<file path="config.mk">
export PLATFORM = ihp-sg13g2
export DESIGN_NAME = byte_to_word_packer
export DESIGN_NICKNAME = d
export VERILOG_FILES = /design/src/rtl/byte_to_word_packer.sv
export SDC_FILE = /design/constraint.sdc
export NUM_CORES = 1
export LEC_CHECK = 0
export BUFFER_PORTS_ARGS = -buffer_cell sg13g2_buf_4
export CAP_MARGIN = 15
export CORE_MARGIN = 25
export CORE_UTILIZATION = 60
export CTS_CLUSTER_SIZE = 4
export DETAILED_ROUTE_END_ITERATION = 12
export GPL_TIMING_DRIVEN = 0
export PLACE_DENSITY = 0.94
export SLEW_MARGIN = 20
export SYNTH_ARGS = -nofsm -noshare
export SYNTH_HDL_FRONTEND = slang
export SYNTH_SLANG_ARGS = --single-unit
export TNS_END_PERCENT = 100
</file>
<file path="constraint.sdc">
create_clock -name clk -period 1.5 [get_ports clk]
set_input_delay 0.15 -clock clk [delete_from_list [all_inputs] [get_ports clk]]
set_output_delay 0.15 -clock clk [all_outputs]
set_load 0.005 [all_outputs]
</file>
<file path="src/rtl/byte_to_word_packer.sv">
// -----------------------------------------------------------------------------
// byte_to_word_packer
//
// Feeds the 32-bit D register stage. It packs a byte stream, little-endian,
// into words of LANES bytes. in_last flushes a partial word early, and the
// unfilled upper lanes of that word read as zero. Each finished word sits in a
// one-deep output slot until the consumer takes it. When the slot drains and a
// new word completes in the same cycle, the new word replaces the old one with
// no bubble.
//
// Ports:
//   clk        rising-edge clock
//   rst_n      synchronous active-low reset
//   in_data    byte to pack
//   in_valid   in_data / in_last valid this cycle
//   in_last    this byte ends the current word (flush)
//   in_ready   packer can accept a byte this cycle (0 while in reset)
//   out_data   packed word, byte 0 in bits [BYTE_W-1:0]
//   out_bytes  number of valid bytes in out_data (1..LANES), 0 when idle
//   out_valid  out_data holds an undelivered word
//   out_ready  consumer takes the word this cycle
// -----------------------------------------------------------------------------
module byte_to_word_packer #(
  parameter int BYTE_W = 8,
  parameter int LANES  = 4
) (
  input  logic                        clk,
  input  logic                        rst_n,
  input  logic [BYTE_W-1:0]           in_data,
  input  logic                        in_valid,
  input  logic                        in_last,
  output logic                        in_ready,
  output logic [BYTE_W*LANES-1:0]     out_data,
  output logic [$clog2(LANES+1)-1:0]  out_bytes,
  output logic                        out_valid,
  input  logic                        out_ready
);

  localparam int W  = BYTE_W * LANES;
  localparam int CW = (LANES > 1) ? $clog2(LANES) : 1;
  localparam int BW = $clog2(LANES + 1);

  logic [W-1:0]  r_acc;        // assembly buffer; lanes at and above r_cnt are zero
  logic [CW-1:0] r_cnt;        // index of the next lane to fill
  logic [W-1:0]  r_out_data;
  logic [BW-1:0] r_out_bytes;
  logic          r_out_valid;

  logic          w_in_ready;
  logic          w_accept;
  logic          w_complete;
  logic [W-1:0]  w_merged;     // r_acc with the incoming byte dropped into lane r_cnt

  // in_ready depends only on reset and the output slot, never on in_valid.
  // The slot can take a new word when it is empty or is draining this cycle.
  assign w_in_ready = rst_n & (~r_out_valid | out_ready);
  assign w_accept   = in_valid & w_in_ready;
  assign w_complete = w_accept & ((r_cnt == CW'(LANES - 1)) | in_last);

  always_comb begin
    // NOTE: every combinational output gets a default before any conditional
    // update; a path that leaves it unassigned would infer a latch.
    w_merged = r_acc;
    for (int l = 0; l < LANES; l++) begin
      if (r_cnt == CW'(l)) begin
        w_merged[l*BYTE_W +: BYTE_W] = in_data;
      end
    end
  end

  // NOTE: sequential state uses non-blocking assignments so that every
  // register samples pre-edge values, whatever order the statements appear in.
  always_ff @(posedge clk) begin
    if (!rst_n) begin
      r_acc       <= '0;
      r_cnt       <= '0;
      r_out_data  <= '0;
      r_out_bytes <= '0;
      r_out_valid <= 1'b0;
    end else begin
      if (w_accept) begin
        if (w_complete) begin
          // The lanes above r_cnt are already zero in r_acc, so a flushed
          // partial word comes out zero-padded without extra masking.
          r_out_data  <= w_merged;
          r_out_bytes <= BW'(r_cnt) + BW'(1);
          r_out_valid <= 1'b1;
          r_acc       <= '0;
          r_cnt       <= '0;
        end else begin
          r_acc <= w_merged;
          r_cnt <= r_cnt + CW'(1);
        end
      end
      // A drain empties the slot unless a new word lands in it at this edge.
      // out_data keeps its last value.
      if (r_out_valid && out_ready && !w_complete) begin
        r_out_valid <= 1'b0;
        r_out_bytes <= '0;
      end
    end
  end

  assign in_ready  = w_in_ready;
  assign out_data  = r_out_data;
  assign out_bytes = r_out_bytes;
  assign out_valid = r_out_valid;

endmodule

</file>
Word-level counts from Yosys, hierarchy flattened
Index checks and enable logic that the tools add are counted.
{"block": "word_totals", "reg_bits": 70, "output_inout_bits": 37, "wordCells": 29}
{"block": "classes", "bitwise_logic": 7, "n_addsub": 2, "reduce_logical": 6, "n_eq_ne": 3, "mux": 6}
{"cell": "32-bit two-way mux", "n": 1}
{"cell": "8-bit two-way mux", "n": 4}
{"cell": "2-bit equality test (second input constant)", "n": 2}
{"cell": "2-bit by 1-bit adder with 3-bit output (second input constant)", "n": 1}
{"cell": "1-bit AND", "n": 3}
{"cell": "2-bit by 1-bit adder with 2-bit output (second input constant)", "n": 1}
{"cell": "2-bit by 1-bit equality test with 1-bit output (second input constant)", "n": 1}
{"cell": "1-bit logical AND", "n": 2}
{"cell": "2-bit zero test", "n": 1}
{"cell": "2-bit two-way mux", "n": 1}
{"cell": "1-bit inverter", "n": 2}
{"cell": "1-bit OR", "n": 2}
{"cell": "2-bit AND reduction", "n": 1}
{"cell": "2-bit OR reduction", "n": 1}
{"cell": "1-bit zero test", "n": 1}

Depth between registers and ports, before layout
Gate-level depths: netlist of the first run.
{"block": "depth", "ltp_word": 8, "depth_mapped": 7, "depth_no_buf": 4}

Worst setup path after synthesis of the first run
OpenSTA, ideal clock, no wires.
{"block": "synth_timing", "kind": "register -> register", "start": "register r_out_valid (netlist: out_valid)", "end": "register r_out_bytes[1] (netlist: out_bytes[1])", "period_less_slack_ns": 0.951, "t_required_ns": 1.376, "t_arrival_ns": 0.827, "setup_slack_ns": 0.549, "n_path_buf": 2, "stages_incl_launch_ff": 7, "cell_sequence": "dfrbpq_1 > nor2b_2 > buf_8 > nor3_2 > buf_8 > mux2_1 > nor2_1"}
{"block": "synth_between", "elab_chain_len": 8}
{"item": "start: declaration", "line": "47", "rtl": "logic r_out_valid;"}
{"item": "start signal: assignment", "line": "79", "rtl": "r_out_valid <= 1'b0;"}
{"item": "start signal: assignment", "line": "87", "rtl": "r_out_valid <= 1'b1;"}
{"item": "start signal: assignment", "line": "98", "rtl": "r_out_valid <= 1'b0;"}
{"item": "1-bit inverter", "line": "56", "rtl": "assign w_in_ready = rst_n & (~r_out_valid | out_ready);"}
{"item": "1-bit OR", "line": "56"}
{"item": "1-bit AND", "line": "56"}
{"item": "1-bit AND", "line": "57", "rtl": "assign w_accept = in_valid & w_in_ready;"}
{"item": "1-bit AND", "line": "58", "rtl": "assign w_complete = w_accept & ((r_cnt == CW'(LANES - 1)) | in_last);"}
{"item": "1-bit zero test", "line": "97", "rtl": "if (r_out_valid && out_ready && !w_complete) begin"}
{"item": "1-bit logical AND", "line": "97"}
{"item": "2-bit OR reduction (no source line)"}
{"item": "end signal: assignment", "line": "86", "rtl": "r_out_bytes <= BW'(r_cnt) + BW'(1);"}
{"item": "end: declaration", "line": "46", "rtl": "logic [BW-1:0] r_out_bytes;"}
Several ways; a longest one is shown, not always the timed one.
A chain may end at the register's enable or synchronous reset.

Worst setup path after layout of the first run
{"block": "layout_timing", "start": "register r_out_valid (netlist: out_valid)", "end": "register r_out_data[14] (netlist: out_data[14])"}
{"block": "layout_between", "elab_chain_len": 6}
{"item": "1-bit inverter *", "line": "56"}
{"item": "1-bit OR *", "line": "56"}
{"item": "1-bit AND *", "line": "56"}
{"item": "1-bit AND *", "line": "57"}
{"item": "1-bit AND", "line": "58"}
{"item": "2-bit AND reduction (no source line) *"}
{"item": "end signal: assignment", "line": "85", "rtl": "r_out_data <= w_merged;"}
{"item": "end: declaration", "line": "45", "rtl": "logic [W-1:0] r_out_data;"}
Every way passes the cells marked *; elsewhere a longest branch is shown, timed or not.

==> run_results.csv, run 1 <==
group,metric,value,unit
outcome,status,"finished with violations",
outcome,violations,"fanout limit",
cts,clk_path_buf_depth,2,
placed_design,port_buffers,48,
sta,fin_crit_sh,92.9,%
critical_path,cp_slowest_stage_delay,0.19,ns
drt,wl_per_cell,24.7,um
critical_path,critPathSlowestCell,"dfrbpq_1",
sta,relSlewSlack,83.0,%
drt,vias_per_cell,5.46,
drt,dr.first_iter.drc_count,254,
critical_path,startpoint_type,"flop",
critical_path,worstPathArrival,1.60,ns
global_route,grt_overflow,0,
critical_path,crit_path_end_kind,"flop",
synthesis,yosys-top-cells-area,"dfrbpq_1, mux2_1, a21oi_2, nand2_2, nand2b_1",
critical_path,required,1.71,ns
synthesis,yosysWarnings,1,
drt,drt_wl_total,12900,um
synthesis,synth_cells,348,
drt,wl_metal4,667,um
die,core-area,0.0105,mm2
global_route,antenna_found_initial,0,
synthesis,post-synth-top-count-cell,"dfrbpq_1",
layout,final_cells,521,
sta,final-setup-viol-count,0,
die,pin_count,50,
global_route,grt_pass1_wl,20000,um
synthesis,ys_seq_elements,70,
layout,final_util,80.0,%
layout,drive_gt1_share,29.2,%
synthesis,seq_area_frac_synth,53.0,%
worst_hold_path,hp-class,"input pin to flop",
sta,fmax,718,MHz
cts,clkSinkCount,70,
cts,clock_latency,0.33,ns
sta,finalMaxSlewViolations,0,
synthesis,synth_cell_type_count,27,
global_route,grt_use_total,7.71,%
cts,cts_made_buffers,17,
synthesis,syn_avg_cell_area,18.6,um2
global_route,grt_start_max_net_pins,17,
layout,diodes,0,
die,rows,27,
drt,drt_first_pass_iters,4,
synthesis,netlist_area,0.00647,mm2
cts,ctsHtreeMaxLevel,4,
layout,nets,526,
synthesis,synth.top_cells.by_count,"dfrbpq_1, nand2b_1, mux2_1",
drt,wl_metal2,6880,um
critical_path,critPathMaxFanout,8,
sta,hold_viol_final,0,
global_route,grt_pass1_vias,2894,
cts,cts_tree,"done",
flow_run,maxCapViolCount,0,
critical_path,path_class,"flop to flop",
sta,period_needed,1.39,ns
drt,postRouteAntennaNets,0,
layout,area_growth,30.1,%
die,die-area,0.0237,mm2
pwr,peakVddDrop,5.77,mV
die,die_h,154,um
die,die_x,154,um
cts,clkTransAtPathRegs,0.03,ns
synthesis,synth_top_area_cell,"dfrbpq_1",
sta,drv_fanout,1,
sta,rsz0062_at_grt,"no",
pwr,power_density,495,mW/mm2
drt,maxUsedRoutingLayer,"Metal4",
placed_design,gp_congestion,0.504,
die,start_util,61.5,%
cts,root_buffer,"buf_4",
drt,drc,0,
layout,fill_cells,394,
drt,vias,2846,
die,nWellTaps,0,
placed_design,dp_slack,-0.431,ns
synthesis,ys.flop_type,"dfrbpq_1",
synthesis,netlist.area_leader.share,53.0,%
sta,fin_skew,0.00476,ns
critical_path,worstPathCellList,"nor2b_2 > buf_8 > buf_2 > nor3_2 > buf_2 > buf_8 > buf_8 > buf_16 > buf_2 > nand2_2 > a21oi_2",
sta,setup_ws,0.107,ns
sta,worst_slew_pin_slew,0.426,ns
drt,dr_wl_metal3,5350,um
pwr,p_leak,201,nW
placed_design,dp_cells,485,
placed_design,dp_hpwl,9550,um
logic make-up (layout without fill, tap and decap cells):
group / after synthesis / in the layout / share of synthesized area (%)
muxes: 33 / 33 / 9.25
DFF: 70 / 70 / 53.0
buffers and inverters: 50 / 154 / 7.68
AOI/OAI and AO/OA: 68 / 68 / 11.8
and+or+nand+nor: 126 / 126 / 18.2
other: 1 / 70 / 0.112
flip-flops by register name, summed over array words and instances, names as in the netlist:
register	cells
r_cnt	2
out_valid	1
out_data	32
r_acc	32
out_bytes	3
report_power, final:
group          internal (mW)  total (mW)  switching, mW
combinational          0.118       0.262          0.143
clock                  0.823        1.34          0.520
sequential              2.56        2.57        0.00938
total                   3.50        4.17          0.672
routing by layer:
metal   vias up  GRT usage, %
Metal5        -             0
Metal4        0         0.154
Metal3       95          11.0
Metal2     1298          20.8
Metal1     1453             -
path summary, 6_finish.rpt:
check,endpoint,slack (ns),depth (start not counted),startpoint
max,out_data[14],0.11,11,out_valid
min,r_acc[4],0.02,3,in_data[4]
max reg2reg,out_data[14],0.11,11,out_valid
min reg2reg,r_acc[27],0.28,1,r_acc[27]
area by class of cell:
cell class,count,area (um2),area share (%)
Buffer,22,345,4.09
Inverter,28,152,1.81
Clock buffer,17,392,4.65
Tie cell,70,508,6.03
Sequential cell,70,3430,40.7
Multi-Input combinational cell,227,2540,30.2
Clock inverter,10,54.4,0.646
Timing Repair Buffer,77,1000,11.9
timing repair:
item | CTS | global route
pin swaps | 1 | 1
setup buffers | 1 | 2
gates resized for setup | 7 | 4
endpoints found under the hold margin | 2 | 9
hold buffers | 2 | 4
endpoints found under the setup margin | 40 | 31
through the flow:
step	setup TNS (ns)	hold WS [ns]	cell area, um2	total power, mW
3_5_place_dp	-11.87	0.265	7820	2.83
3_3_place_gp	0	0.263	7670	2.81
6_report	0	0.0176	8420	4.17
4_1_cts	0	0.000335	8320	4.18
5_1_grt	0	0.00736	8420	4.30
2_1_floorplan	0	0.235	6970	2.74
critical path, delay by kind of cell, from the launching register on:
kind	cells	cell delay, ns
AO/OA/AOI/OAI	1	0.07
flip-flops	1	0.19
AND/OR/NAND/NOR	3	0.30
buffers and inverters	7	0.72
layout by cell type (no fill, tap or decap):
cell type	n
and2_1	8
a221oi_1	1
buf_8	19
a21oi_2	25
nor4_1	1
nor3_1	1
nand2_2	30
buf_1	20
or2_1	3
nand2b_1	34
dfrbpq_1	70
nor2b_2	1
o21ai_1	30
nor4_2	3
a21o_1	1
inv_1	38
mux2_1	33
nor3_2	1
nand2_1	32
buf_16	3
dlygate4sd3_1	6
nor2b_1	2
buf_2	14
buf_4	54
nor2_2	2
a21oi_1	11
tiehi	70
nor2_1	8
No activity file was read; power rests on OpenSTA's default activity.
==> inputs of run 2 (changes only) <==
--- a/config.mk
+++ b/config.mk
@@ -13,6 +13,7 @@
 export DETAILED_ROUTE_END_ITERATION = 12
 export GPL_TIMING_DRIVEN = 0
 export PLACE_DENSITY = 0.94
+export REMOVE_ABC_BUFFERS = 1
 export SLEW_MARGIN = 20
 export SYNTH_ARGS = -nofsm -noshare
 export SYNTH_HDL_FRONTEND = slang
==> run 2 against run 1 <==
The run still ends with fanout limit unresolved. Clock-buffer cell count unchanged. Core utilization decreased by 3.1 points. Clock power about the same. Maximum frequency rose by 0.83%. Non-clock buffer count is 17 lower. Sequential power about the same. Clock skew grew 0.0027 ns. Global-route usage hardly changed.
==> run_results.csv, run 2 (same netlist as run 1, synthesis figures left out) <==
group,metric,value,unit
layout,fill_cells,426,
cts,cts_tree,"done",
die,die_h,154,um
critical_path,critPathMaxFanout,8,
layout,nets,509,
die,core-area,0.0105,mm2
cts,cts_made_buffers,17,
sta,finalMaxSlewViolations,0,
cts,clk_path_buf_depth,2,
critical_path,critPathSlowestCell,"dlygate4sd3_1",
die,start_util,61.5,%
worst_hold_path,hp-class,"input pin to flop",
placed_design,dp_cells,471,
drt,drc,0,
cts,ctsHtreeMaxLevel,4,
sta,fmax,724,MHz
critical_path,worstPathCellList,"dlygate4sd3_1 > buf_4 > inv_1 > buf_1 > buf_1 > nor2_1 > buf_4",
sta,fin_hold_ws,0.00295,ns
drt,dr.first_iter.drc_count,144,
die,rows,27,
pwr,design_power_total,4.17,mW
drt,vias,2823,
critical_path,crit_family,"buffers and inverters",
drt,drt_wl_total,12900,um
cts,cts.repair_timing.setup_buffer_count,0,
placed_design,dp_hpwl,8970,um
layout,final_area,0.00809,mm2
global_route,grt_overflow,0,
sta,final-setup-viol-count,0,
critical_path,required,1.35,ns
sta,relSlewSlack,80.8,%
layout,final_cell_mix,"dfrbpq_1, tiehi, buf_4",
critical_path,cp_slowest_stage_delay,0.36,ns
critical_path,path_class,"input pin to output pin",
outcome,violations,"fanout limit",
drt,wl_per_cell,25.7,um
sta,worst_slew_pin_slew,0.482,ns
layout,diodes,0,
critical_path,startpoint_type,"input pin",
die,die-area,0.0237,mm2
sta,fin_crit_sh,92.1,%
global_route,grt_pass1_wl,19900,um
global_route,antenna_found_initial,0,
die,die_x,154,um
layout,drive_gt1_share,26.2,%
drt,drt_first_pass_iters,4,
sta,drv_fanout,1,
pwr,power_density,515,mW/mm2
cts,clkTransAtPathRegs,0.03,ns
die,pin_count,50,
pwr,p_leak,213,nW
critical_path,crit_path_end_kind,"output pin",
pwr,peakVddDrop,5.39,mV
placed_design,port_buffers,49,
outcome,status,"finished with violations",
layout,final_cells,504,
drt,postRouteAntennaNets,0,
sta,fin_skew,0.00743,ns
sta,hold_viol_final,0,
placed_design,dpl_cell_area,0.00754,mm2
cts,root_buffer,"buf_4",
critical_path,path_buf_inv,6,
critical_path,worstPathArrival,1.23,ns
drt,vias_per_cell,5.60,
cts,clkSinkCount,70,
placed_design,gp_congestion,0.492,
sta,rsz0062_at_grt,"no",
global_route,grt_start_max_net_pins,17,
die,nWellTaps,0,
flow_run,maxCapViolCount,0,
cts,clock_latency,0.34,ns
sta,period_needed,1.38,ns
global_route,grt_pass1_vias,2844,
global_route,grt_use_total,7.74,%
layout,area_growth,25.0,%
-- run 2: stage by stage --
step,setup TNS (ns),utilization [%],worst slack [ns]
final,0,76.8,0.118
after global routing,0,76.8,0.0369
after CTS,0,76.1,0.0376
after detailed placement,-0.433,71.6,-0.104
after global placement,-46.33,69.7,-1.20
after floorplan,-23.52,-,-0.620
-- run 2: per-layer routing --
layer / vias up / routed length [um] / GRT usage, %
Metal1: 1424 / - / -
Metal2: 1293 / 7400 / 21.8
Metal5: - / 12 / 0
Metal3: 104 / 5040 / 10.4
Metal4: 2 / 497 / 0.0961
-- run 2: cell type report --
type / count / area (um2) / area share [%]
tie: 70 / 508 / 6.28
clock inverter: 10 / 54.4 / 0.672
multi-input combinational: 227 / 2540 / 31.4
inverter: 28 / 152 / 1.88
sequential: 70 / 3430 / 42.4
timing repair buffer: 82 / 1020 / 12.6
clock buffer: 17 / 392 / 4.84
-- run 2: repair_timing --
| item | CTS | global route |
|---|---|---|
| gates resized for setup | 2 | 3 |
| endpoints found under the setup margin | 5 | 5 |
| hold buffers | 2 | 4 |
| hold endpoints to repair | 2 | 5 |
-- run 2: tightest hold or removal path: cells and delay by family --
kind                   cells  cell delay, ns
buffers and inverters      1            0.06
and+or+nand+nor            1            0.04
AOI/OAI and AO/OA          1            0.06
-- run 2: power breakdown --
| group | internal (mW) | switching (mW) | total, mW |
|---|---|---|---|
| combinational | 0.0942 | 0.138 | 0.233 |
| sequential | 2.56 | 0.00913 | 2.57 |
| clock | 0.824 | 0.543 | 1.37 |
| total | 3.48 | 0.690 | 4.17 |
-- run 2: path summary, 6_finish.rpt --
kind                            slack (ns)  startpoint  cells past startpoint           end
worst max-delay path                  0.12       rst_n                      7      in_ready
worst min-delay path                 0.003     in_last                      3  out_bytes[0]
worst min register to register        0.27   r_acc[27]                      1     r_acc[27]
worst max register to register        0.14    r_cnt[0]                      8  out_data[28]
==> inputs of run 3 (changes only) <==
--- a/config.mk
+++ b/config.mk
@@ -12,7 +12,7 @@
 export CTS_CLUSTER_SIZE = 4
 export DETAILED_ROUTE_END_ITERATION = 12
 export GPL_TIMING_DRIVEN = 0
-export PLACE_DENSITY = 0.94
+export PLACE_DENSITY = 0.85
 export REMOVE_ABC_BUFFERS = 1
 export SLEW_MARGIN = 20
 export SYNTH_ARGS = -nofsm -noshare
==> run 3 against run 2 <==
The flow still finishes with violations (fanout limit). Maximum frequency down 1.0%. Clock skew shrank 0.0044 ns. Final cell count up 0.40%. Critical endpoint unchanged. Clock power barely moved. Sequential share of layout area is 0.12 points lower. First-iteration DRC count is 7.6% higher. Largest power group unchanged. Combinational power barely moved. Core utilization increased by 0.22 points. Flip-flop and latch count is the same.
==> run_results.csv, run 3 (same netlist as run 1, synthesis figures left out) <==
group,metric,value,unit
outcome,status,"finished with violations",
outcome,violations,"fanout limit",
critical_path,critPathMaxFanout,8,
layout,fill_cells,435,
critical_path,crit_path_end_kind,"output pin",
global_route,grt_pass1_wl,18600,um
pwr,peakVddDrop,8.30,mV
cts,cts_tree,"done",
placed_design,gp_congestion,0.495,
pwr,p_leak,207,nW
critical_path,required,1.35,ns
layout,diodes,0,
die,die_x,154,um
die,start_util,61.5,%
sta,rsz0062_at_grt,"no",
critical_path,path_class,"input pin to output pin",
global_route,antenna_found_initial,0,
drt,drc,0,
drt,drt_first_pass_iters,4,
sta,final-setup-viol-count,0,
cts,clock_latency,0.33,ns
layout,final_cell_mix,"dfrbpq_1, tiehi, buf_4",
drt,postRouteAntennaNets,0,
sta,hold_viol_final,0,
global_route,grt_pass1_vias,2793,
die,nWellTaps,0,
sta,drv_fanout,1,
sta,period_needed,1.40,ns
sta,relSlewSlack,81.6,%
cts,clk_path_buf_depth,2,
cts,root_buffer,"buf_4",
placed_design,dp_slack,-0.0711,ns
drt,drt_wl_total,11800,um
sta,worst_slew_pin_slew,0.462,ns
global_route,grt_start_max_net_pins,17,
placed_design,dp_hpwl,8820,um
global_route,grt_use_total,7.19,%
placed_design,port_buffers,49,
die,die-area,0.0237,mm2
drt,dr.first_iter.drc_count,155,
cts,clkSinkCount,70,
flow_run,maxCapViolCount,0,
sta,fmax,716,MHz
sta,finalMaxSlewViolations,0,
drt,vias,2652,
sta,fin_crit_sh,93.1,%
die,core-area,0.0105,mm2
worst_hold_path,hp-class,"input pin to flop",
cts,clkTransAtPathRegs,0.03,ns
die,rows,27,
cts,cts.repair_timing.setup_buffer_count,0,
pwr,power_density,510,mW/mm2
sta,fin_hold_ws,0.0208,ns
layout,drive_gt1_share,26.7,%
layout,area_growth,25.4,%
cts,cts_made_buffers,17,
pwr,design_power_total,4.14,mW
die,pin_count,50,
layout,final_util,77.1,%
die,die_h,154,um
drt,wl_per_cell,23.4,um
drt,vias_per_cell,5.24,
critical_path,worstPathArrival,1.25,ns
sta,setup_ws,0.104,ns
critical_path,startpoint_type,"input pin",
layout,nets,511,
sta,tns,0,ns
sta,fin_skew,0.00300,ns
cts,ctsHtreeMaxLevel,4,
global_route,grt_overflow,0,
==> run 3: cell count changes in the layout (fill, tap and decap cells not counted) <==
cell	previous run	this run
buf_1	23	21
buf_2	3	7
buf_4	51	50
dlygate4sd3_1	6	7
==> run 3: worst paths after layout <==
check	from	endpoint	slack, ns	cells past startpoint
hold / removal	in_data[6]	r_acc[6]	0.02	3
setup / recovery	rst_n	in_ready	0.10	7
setup reg to reg	r_cnt[1]	out_data[28]	0.14	8
hold reg to reg	r_acc[25]	r_acc[25]	0.27	1
==> run 3: critical path: stages <==
cell	delay [ns]
dlygate4sd3_1	0.36
buf_4	0.09
inv_1	0.03
buf_1	0.15
buf_1	0.28
nor2_1	0.09
buf_4	0.09
==> run 3: routing by layer <==
metal / wire [um] / track usage [%] / vias up
Metal1: - / - / 1424
Metal2: 6600 / 19.4 / 1179
Metal3: 4860 / 10.4 / 49
Metal4: 354 / 0 / 0
Metal5: 0 / 0 / -
==> run 3: what timing repair did <==
| item | 4_1_cts | 5_1_grt |
|---|---|---|
| setup endpoints to repair | 7 | 15 |
| hold buffers | 4 | 3 |
| endpoints found under the hold margin | 4 | 4 |
| resized for setup | 2 | 5 |
==> run 3: final cells by class <==
class | count | area, um2 | area share (%)
sequential | 70 | 3430 | 42.2
multi-input combinational | 227 | 2540 | 31.3
timing repair buffer | 84 | 1040 | 12.8
tie | 70 | 508 | 6.26
clock buffer | 17 | 392 | 4.83
inverter | 28 | 152 | 1.88
clock inverter | 10 | 54.4 | 0.671
==> run 3: report_power, final <==
group | total (mW) | internal (mW) | switching (mW)
Clock | 1.34 | 0.823 | 0.517
Sequential | 2.57 | 2.56 | 0.00846
Combinational | 0.230 | 0.0961 | 0.134
Total | 4.14 | 3.48 | 0.660
==> run 3: stage by stage <==
stage                     instances  area [um2]
after global placement          444        7340
after CTS                       503        8060
after floorplan                 395        6630
final                           506        8120
after global routing            506        8120
after detailed placement        472        7540
